**config.mk**
```make
export PLATFORM = ihp-sg13g2
export DESIGN_NAME = memory_reader_flat
export DESIGN_NICKNAME = d
export VERILOG_FILES = /design/src/rtl/memory_reader_if.sv /design/src/rtl/memory_reader.sv /design/src/flat_wrapper.sv
export SDC_FILE = /design/constraint.sdc
export NUM_CORES = 1
export LEC_CHECK = 0
export ABC_AREA = 1
export ABC_CLOCK_PERIOD_IN_PS = 2800
export BUFFER_PORTS_ARGS = -buffer_cell sg13g2_buf_2
export CAP_MARGIN = 20
export CORE_MARGIN = 20
export CORE_UTILIZATION = 54
export CTS_BUF_LIST = sg13g2_buf_2
export DETAILED_ROUTE_END_ITERATION = 8
export PLACE_DENSITY = 0.83
export SLEW_MARGIN = 25
export SYNTH_ARGS = -nofsm -noshare
export SYNTH_HDL_FRONTEND = slang
export SYNTH_SLANG_ARGS = --single-unit
```
**constraint.sdc**
```tcl
create_clock -name clk -period 2.8 [get_ports clk]
set_input_delay 0.7 -clock clk [delete_from_list [all_inputs] [get_ports clk]]
set_output_delay 0.7 -clock clk [all_outputs]
set_load 0.01 [all_outputs]
```
**src/rtl/memory_reader_if.sv**
```systemverilog
// ============================================================================
// Module      : memory_reader_if
// Description : Valid/ready stream carrying image words out of memory_reader.
// Revision    : 1.0 - initial release
// ============================================================================
`default_nettype none

interface memory_reader_if #(
    parameter int DATA_W = 18
) ();
    logic [DATA_W-1:0] out_data;
    logic              out_valid;
    logic              out_ready;
    logic              out_last;

    modport master (
        output out_data,
        output out_valid,
        output out_last,
        input  out_ready
    );

    modport slave (
        input  out_data,
        input  out_valid,
        input  out_last,
        output out_ready
    );
endinterface

`default_nettype wire

```
**src/rtl/memory_reader.sv**
```systemverilog
// ============================================================================
// Module      : memory_reader
// Description : Sweeps an address range in image bank A or B and streams the
//               words out through a 2-entry skid FIFO with credit-based issue.
//               Optional macro MEMORY_READER_STRIDE_EN adds a stride port.
// Revision    : 1.0 - initial release
// ============================================================================
`default_nettype none

module memory_reader #(
    parameter int ADDR_W = 16,
    parameter int DATA_W = 18,
    parameter int LEN_W  = 16
) (
    input  wire logic              clk,
    input  wire logic              rst,
    input  wire logic              start,
    input  wire logic              bank_sel,
    input  wire logic [ADDR_W-1:0] base_addr,
    input  wire logic [LEN_W-1:0]  length,
`ifdef MEMORY_READER_STRIDE_EN
    input  wire logic [ADDR_W-1:0] stride,
`endif
    output logic      [ADDR_W-1:0] read_addr_a,
    input  wire logic [DATA_W-1:0] read_data_a,
    output logic      [ADDR_W-1:0] read_addr_b,
    input  wire logic [DATA_W-1:0] read_data_b,
    memory_reader_if.master        strm,
    output logic                   busy,
    output logic                   done
);

    localparam logic [1:0] c_S_IDLE  = 2'd0;
    localparam logic [1:0] c_S_RUN   = 2'd1;
    localparam logic [1:0] c_S_DRAIN = 2'd2;
    localparam logic [1:0] c_S_DONE  = 2'd3;

    logic [1:0]        r_state;
    logic [ADDR_W-1:0] r_addr;
    logic [LEN_W-1:0]  r_remaining;
    logic              r_bank;
    logic              r_inflight;
    logic              r_inflight_last;
    logic              r_busy;
    logic              r_done;

    // FIFO entries carry {last, data}
    logic [DATA_W:0]   r_head;
    logic [DATA_W:0]   r_tail;
    logic              r_head_vld;
    logic              r_tail_vld;

    logic [ADDR_W-1:0] w_step;
    logic [DATA_W-1:0] w_rdata;
    logic [DATA_W:0]   w_push_word;
    logic              w_push;
    logic              w_pop;
    logic [2:0]        w_used;
    logic              w_issue;
    logic              w_drained;

`ifdef MEMORY_READER_STRIDE_EN
    logic [ADDR_W-1:0] r_stride;
    assign w_step = r_stride;
`else
    assign w_step = ADDR_W'(1);
`endif

    assign w_rdata     = r_bank ? read_data_b : read_data_a;
    assign w_push      = r_inflight;
    assign w_push_word = {r_inflight_last, w_rdata};
    assign w_pop       = r_head_vld & strm.out_ready;
    assign w_used      = 3'(r_head_vld) + 3'(r_tail_vld) + 3'(r_inflight);
    // A word leaving this cycle frees a slot for a read issued this cycle
    assign w_issue     = (r_state == c_S_RUN) && (r_remaining != '0) &&
                         (w_used < (3'd2 + 3'(w_pop)));
    assign w_drained   = !r_inflight && !r_tail_vld && (!r_head_vld || w_pop);

    // read_addr holds the address the memory captures this cycle; an issue
    // marks that capture as wanted and advances to the next address.
    always_ff @(posedge clk or posedge rst) begin
        if (rst) begin
            r_state         <= c_S_IDLE;
            r_addr          <= '0;
            r_remaining     <= '0;
            r_bank          <= 1'b0;
            r_inflight      <= 1'b0;
            r_inflight_last <= 1'b0;
            r_busy          <= 1'b0;
            r_done          <= 1'b0;
`ifdef MEMORY_READER_STRIDE_EN
            r_stride        <= '0;
`endif
        end else begin
            r_done          <= 1'b0;
            r_inflight      <= w_issue;
            r_inflight_last <= w_issue && (r_remaining == LEN_W'(1));
            if (w_issue) begin
                r_addr      <= r_addr + w_step;
                r_remaining <= r_remaining - LEN_W'(1);
            end
            case (r_state)
                c_S_IDLE: begin
                    if (start) begin
                        if (length != '0) begin
                            r_bank      <= bank_sel;
                            r_addr      <= base_addr;
                            r_remaining <= length;
`ifdef MEMORY_READER_STRIDE_EN
                            r_stride    <= stride;
`endif
                            r_busy      <= 1'b1;
                            r_state     <= c_S_RUN;
                        end else begin
                            r_done      <= 1'b1;
                            r_state     <= c_S_DONE;
                        end
                    end
                end
                c_S_RUN: begin
                    if (r_remaining == '0) begin
                        r_state <= c_S_DRAIN;
                    end
                end
                c_S_DRAIN: begin
                    if (w_drained) begin
                        r_busy  <= 1'b0;
                        r_done  <= 1'b1;
                        r_state <= c_S_DONE;
                    end
                end
                default: begin
                    r_state <= c_S_IDLE;
                end
            endcase
        end
    end

    always_ff @(posedge clk or posedge rst) begin
        if (rst) begin
            r_head     <= '0;
            r_tail     <= '0;
            r_head_vld <= 1'b0;
            r_tail_vld <= 1'b0;
        end else if (w_pop) begin
            if (r_tail_vld) begin
                r_head     <= r_tail;
                r_tail     <= w_push_word;
                r_tail_vld <= w_push;
            end else if (w_push) begin
                r_head     <= w_push_word;
            end else begin
                r_head_vld <= 1'b0;
            end
        end else if (w_push) begin
            if (!r_head_vld) begin
                r_head     <= w_push_word;
                r_head_vld <= 1'b1;
            end else begin
                r_tail     <= w_push_word;
                r_tail_vld <= 1'b1;
            end
        end
    end

    assign read_addr_a    = r_addr;
    assign read_addr_b    = r_addr;
    assign strm.out_data  = r_head[DATA_W-1:0];
    assign strm.out_valid = r_head_vld;
    assign strm.out_last  = r_head_vld & r_head[DATA_W];
    assign busy           = r_busy;
    assign done           = r_done;

endmodule

`default_nettype wire

```
**src/flat_wrapper.sv**
```systemverilog
// flat-port wrapper written by rule: the top's interface ports become plain ports
module memory_reader_flat 
#(
    parameter int ADDR_W = 16,
    parameter int DATA_W = 18,
    parameter int LEN_W  = 16
)
  (clk, rst, start, bank_sel, base_addr, length, read_addr_a, read_data_a, read_addr_b, read_data_b, busy, done, strm_out_data, strm_out_valid, strm_out_last, strm_out_ready);
  memory_reader_if #(.DATA_W(DATA_W)) strm_i ();
  input  wire logic clk;
  input  wire logic rst;
  input  wire logic start;
  input  wire logic bank_sel;
  input  wire logic [ADDR_W-1:0] base_addr;
  input  wire logic [LEN_W-1:0] length;
  output logic      [ADDR_W-1:0] read_addr_a;
  input  wire logic [DATA_W-1:0] read_data_a;
  output logic      [ADDR_W-1:0] read_addr_b;
  input  wire logic [DATA_W-1:0] read_data_b;
  output logic busy;
  output logic done;
  output wire logic [$bits(strm_i.out_data)-1:0] strm_out_data;
  output wire logic [$bits(strm_i.out_valid)-1:0] strm_out_valid;
  output wire logic [$bits(strm_i.out_last)-1:0] strm_out_last;
  input wire logic [$bits(strm_i.out_ready)-1:0] strm_out_ready;
  assign strm_out_data = strm_i.out_data;
  assign strm_out_valid = strm_i.out_valid;
  assign strm_out_last = strm_i.out_last;
  assign strm_i.out_ready = strm_out_ready;
  memory_reader #(.ADDR_W(ADDR_W), .DATA_W(DATA_W), .LEN_W(LEN_W)) u_core (.clk(clk), .rst(rst), .start(start), .bank_sel(bank_sel), .base_addr(base_addr), .length(length), .read_addr_a(read_addr_a), .read_data_a(read_data_a), .read_addr_b(read_addr_b), .read_data_b(read_data_b), .strm(strm_i), .busy(busy), .done(done));
endmodule
```
# --- After elaboration in Yosys (flattened, before gate mapping) ---
# Cells that the tools add are included.
word_totals:
  ff_bits: 79
  input_bits: 73
  out_inout_bits: 54
  elab_cells: 94
classes:
  add_sub_neg: 5
  magnitude_cmp: 1
  n_eq_ne: 11
  mux: 39
  bitwise_logic: 2
  n_reduce_logical: 24
ops:
  columns: ["op", "n"]
  rows:
  - ["$mux 19", 9]
  - ["$mux 16", 8]
  - ["$reduce_bool 16->1", 2]
  - ["$mux 18", 1]
  - ["$add 16x1->16 const B", 1]
  - ["$eq 16x1->1 const B", 1]
  - ["$logic_not 16->1", 1]
  - ["$sub 16x1->16 const B", 1]
  - ["$reduce_and 3->1", 5]
  - ["$mux 1", 14]
  - ["$ne 2x2->1 const B", 5]
  - ["$mux 2", 4]
  - ["$reduce_bool 2->1", 4]
  - ["$ne 2x1->1 const B", 3]
  - ["$pmux 2 s3", 1]
  - ["$logic_and 1x1->1", 5]
  - ["$pmux 1 s2", 2]
  - ["$reduce_and 4->1", 1]
  - ["$add 2x1->3 const A", 1]
  - ["$add 3x1->3", 1]
  - ["$logic_not 1->1", 3]
  - ["$lt 3x3->1", 1]
  - ["$add 1x1->2", 1]
  - ["$and 1x1->1", 2]
  - ["5 further kinds", 5]

# --- Depth between registers and ports, before layout ---
depth:
  word_depth: 8
  depth_mapped: 15
  depth_no_buf: 15

# --- Least setup slack after synthesis ---
# OpenSTA, ideal clock, no wires.
synth_timing:
  path_type: "input port to flip-flop"
  startpoint: "input port strm_out_ready"
  endpoint: "register u_core.r_addr[15], in the netlist u_core.read_addr_a[15]"
  setup_ns: 0.118
  arrival_ns: 2.241
  setup_slack_ns: 0.442
  cell_stages: 14
  cell_sequence: "nor2b_2 inv_4 nand2_2 o21ai_1 nand4_1 nor3_2 nand4_1 nor3_2 nand4_1 nor3_2 nand3_1 nand2b_2 nand3_1 nand2_1"
synth_via:
  elab_chain_cells: 8
synth_lines:
  columns: ["element", "line", "source"]
  rows:
  - ["from (decl)", "flat_wrapper.sv:25", "input wire logic [$bits(strm_i.out_ready)-1:0] strm_out_ready;"]
  - ["$and 1x1->1 *", "memory_reader.sv:72", "assign w_pop = r_head_vld & strm.out_ready;"]
  - ["$add 2x1->3 *", "memory_reader.sv:76", "(w_used < (3'd2 + 3'(w_pop)));"]
  - ["$lt 3x3->1 *", "memory_reader.sv:76", null]
  - ["$logic_and 1x1->1 *", "memory_reader.sv:75", "assign w_issue = (r_state == c_S_RUN) && (r_remaining != '0) &&"]
  - ["$mux 16 *", "memory_reader.sv:98", "if (w_issue) begin"]
  - ["$mux 16", "memory_reader.sv:105", "if (length != '0) begin"]
  - ["$mux 16", "memory_reader.sv:104", "if (start) begin"]
  - ["$mux 16 *", "memory_reader.sv:102", "case (r_state)"]
  - ["to (signal assigned)", "memory_reader.sv:99", "r_addr <= r_addr + w_step;"]
  - ["to (signal assigned)", "memory_reader.sv:107", "r_addr <= base_addr;"]
  - ["to (decl)", "memory_reader.sv:39", "logic [ADDR_W-1:0] r_addr;"]
# Mark *: on every way between the ends. The rest lies on a longest branch, timed or not.
# A chain may end at the register's enable or synchronous reset.

# --- Worst setup path in the final report ---
# Ends and elaborated chain as after synthesis.

==> impl_metrics.tcl <==
set metrics [dict create \
    max_stage_delay_ps 230 \
    drt_first_pass_iters 4 \
    startpoint_type "primary input" \
    slew_violations 0 \
    synth.distinct_cells 25 \
    initial_utilization_pct 56.4 \
    seq_power_share_pct 57.8 \
    antennaDiodeCount 0 \
    metal2_length_microns 8040 \
    cts_resized 0 \
    drt-initial-drc-count 147 \
    peakVddDrop_v 0.00645 \
    cap_violations 0 \
    ys_seq_area_share_pct 51.4 \
    overflow 0 \
    fin_worst_skew_ps 8.21 \
    port_buffers 126 \
    metal2_usage_pct 21.1 \
    r2r-end "u_core.read_addr_a[15]$_DFF_PP0_" \
    drv_fanout 1 \
    critical_path_arrival_ps 2380 \
    violations "fanout limit" \
    ys_warn_count 1 \
    holdBufCountCts 0 \
    reg2reg_slack_ps 780 \
    grt_first_pass_wirelength_microns 23600 \
    wl_metal4_microns 174 \
    seq_area_sq_mm 0.00387 \
    die-area_sq_mm 0.0250 \
    min_period_over_period_pct 77.5 \
    comb_power_share_pct 33.9 \
    clockBufferDepth 2 \
    routed_wl_microns 14900 \
    via_count 3619 \
    pre_cts_slack_ps 316 \
    antenna_found_initial 0 \
    metal4_usage_pct 0 \
    drcViolationCount 0 \
    routedWlPerCell_microns 22.9 \
    cts.sinks 79 \
    rsz0062_at_grt "no" \
    fin_nets 723 \
    p_int_mw 2.96 \
    core-area_sq_mm 0.0133 \
    leakage_nw 332 \
    finalSetupViolCount 0 \
    power_density_mw_per_mm2 485 \
    crit_chain "buf_2, nor2b_2, inv_4, nand2_2, o21ai_1, nand4_1, nor3_2, nand4_1, nor3_2, nand4_1, nor3_2, nand3_1, nand2b_2, nand3_1, nand2_1" \
    hp-class "reg -> reg" \
    syn_area_per_cell_sq_um 14.5 \
    row_count 30 \
    crit_end "u_core.read_addr_a[15]$_DFF_PP0_" \
    multi_input_area_sq_mm 0.00300 \
    first_global_vias 3804 \
    tapCellCount 0 \
    wl_metal3_microns 6640 \
    clockPowerShare_pct 8.3 \
    ys_seq_elements 79 \
    switching_share_pct 29.9 \
    fillers 700 \
    cts_tree "done" \
    clk_pin_slew_ps 60 \
    die_h_microns 158 \
    max_freq_mhz 461 \
    cp_slowest_cell "nand4_1" \
    crit_required_ps 3010 \
    grt-busiest-layer "Metal2" \
    syn_inst 519 \
    hpwl_microns 12200 \
    slew_headroom_pct 88.4 \
    status "finished with violations" \
    clock_latency_ps 330 \
    synthesis.area_sq_mm 0.00752 \
    num_io_pins 127 \
    cp-end-kind "flip-flop" \
    syn_nets 592 \
    critPathKind "in -> reg" \
    grt_max_degree 17 \
    cp-startpoint "strm_out_ready" \
    die_w_microns 158 \
    final.setup.tns_ps 0 \
    tightest_slew_ps 292 \
    cts-root-buf "buf_2" \
    htreeDepth 4 \
    cp_max_fo 5 \
    hold_viol_final 0 \
    grtUsageTotal_pct 8.32 \
    cts_setup_buffers 0 \
    detail-route-antenna-nets 0 \
    cts-buffers-inserted 17 \
    fin_ws_ps 630 \
    r2r_start "u_core.strm.out_valid$_DFFE_PP0P_" \
    ff2ff_path_depth 14 \
    viasPerCell 5.58 \
    syn2layout_area_growth_pct 15.9 \
    period_minus_slack_ps 2170 \
    drive_gt1_share_pct 23.1 \
    use_metal3_pct 13.1 \
    switchingPower_mw 1.26 \
    gp_congestion 0.591 \
]
[flip-flops by register name, summed over array words and instances, names as in the netlist, 2 cells and up]
signal              flops
u_core.r_tail          19
u_core.r_remaining     16
u_core.read_addr_a     16
u_core.r_head          19
u_core.r_state          2
[Yosys cell counts]
library cell,n,area [sq um]
a21o_1,8,102
a21oi_1,48,435
a221oi_1,1,14.5
and2_1,1,9.07
buf_1,55,399
buf_4,1,14.5
dfrbpq_1,79,3870
inv_1,42,229
inv_4,1,10.9
mux2_1,2,36.3
nand2_1,25,181
nand2_2,1,10.9
nand2b_1,42,381
nand2b_2,1,14.5
nand3_1,10,90.7
nand4_1,6,65.3
nor2_1,106,769
nor2b_1,10,90.7
nor2b_2,1,12.7
nor3_1,10,90.7
nor3_2,3,49.0
nor4_1,5,54.4
o21ai_1,54,490
xnor2_1,5,72.6
xor2_1,2,29.0
[placed cells by master (no fill, tap or decap)]
| master | synthesis | final |
|---|---|---|
| nor2b_2 | 1 | 1 |
| xnor2_1 | 5 | 5 |
| nand2b_1 | 42 | 42 |
| nand3_1 | 10 | 10 |
| nand2_1 | 25 | 25 |
| nand2b_2 | 1 | 1 |
| and2_1 | 1 | 1 |
| mux2_1 | 2 | 2 |
| nor3_1 | 10 | 10 |
| dfrbpq_1 | 79 | 79 |
| nand4_1 | 6 | 6 |
| nor2b_1 | 10 | 10 |
| o21ai_1 | 54 | 54 |
| xor2_1 | 2 | 2 |
| nor2_1 | 106 | 106 |
| nor3_2 | 3 | 3 |
| a21o_1 | 8 | 8 |
| a21oi_1 | 48 | 48 |
| buf_1 | 55 | 42 |
| inv_4 | 1 | 1 |
| nand2_2 | 1 | 1 |
| buf_2 | 0 | 143 |
| nor4_1 | 5 | 5 |
| a221oi_1 | 1 | 1 |
| inv_1 | 42 | 43 |
[worst min path at each step]
stage | startpoint | end | slack, ps | depth (start not counted)
global placement | u_core.r_head[18]$_DFFE_PP0P_ | u_core.r_head[18]$_DFFE_PP0P_ | 280 | 2
global route | u_core.r_tail[15]$_DFFE_PP0P_ | u_core.r_tail[15]$_DFFE_PP0P_ | 320 | 2
detailed placement | u_core.r_tail[2]$_DFFE_PP0P_ | u_core.r_tail[2]$_DFFE_PP0P_ | 290 | 2
finish | u_core.r_tail[12]$_DFFE_PP0P_ | u_core.r_head[12]$_DFFE_PP0P_ | 310 | 2
floorplan | u_core.r_head[18]$_DFFE_PP0P_ | u_core.r_head[18]$_DFFE_PP0P_ | 270 | 2
CTS | u_core.r_tail[12]$_DFFE_PP0P_ | u_core.r_head[12]$_DFFE_PP0P_ | 310 | 2
[final cells by class]
type	count	share of cell area, %
Clock inverter	1	0.0624
Clock buffer	17	1.77
Sequential cell	79	44.4
Inverter	43	2.75
Timing Repair Buffer	168	16.6
Multi-Input combinational cell	341	34.4
[kinds of logic (layout without fill, tap and decap cells)]
kind of cell	after synthesis	in the layout	share of synthesized area, %
DFF	79	79	51.4
xor gates and xnor gates	7	7	1.35
AOI/OAI and AO/OA	111	111	13.8
buffers and inverters	99	229	8.68
and+or+nand+nor	221	221	24.2
muxes	2	2	0.482
[worst max-delay path: cells and delay by family]
| family | cells | cell delay, ps |
|---|---|---|
| buffers and inverters | 2 | 100 |
| and+or+nand+nor | 12 | 1500 |
| AOI/OAI and AO/OA | 1 | 80 |
[through the flow]
step	power (mW)	instances	instance area (sq um)	util (%)	hold WS, ps
floorplan	3.41	519	7520	-	268
global placement	3.84	631	8560	64.2	283
detailed placement	3.91	631	8560	64.2	294
CTS	4.25	649	8720	65.4	308
global route	4.51	649	8720	65.4	320
finish	4.22	649	8720	65.4	307
[power by group through the flow]
stage,clock network (mW),logic (mW),registers [mW]
detailed placement,0,1.44,2.47
global route,0.399,1.63,2.48
global placement,0,1.39,2.45
floorplan,0,0.985,2.43
finish,0.349,1.43,2.44
CTS,0.360,1.45,2.44
[per-layer routing]
metal	vias up	share of wire, %
Metal1	1966	-
Metal2	1601	54
Metal3	50	45
Metal4	2	1.2
Metal5	-	0.020
No activity file was read; power rests on OpenSTA's default activity.
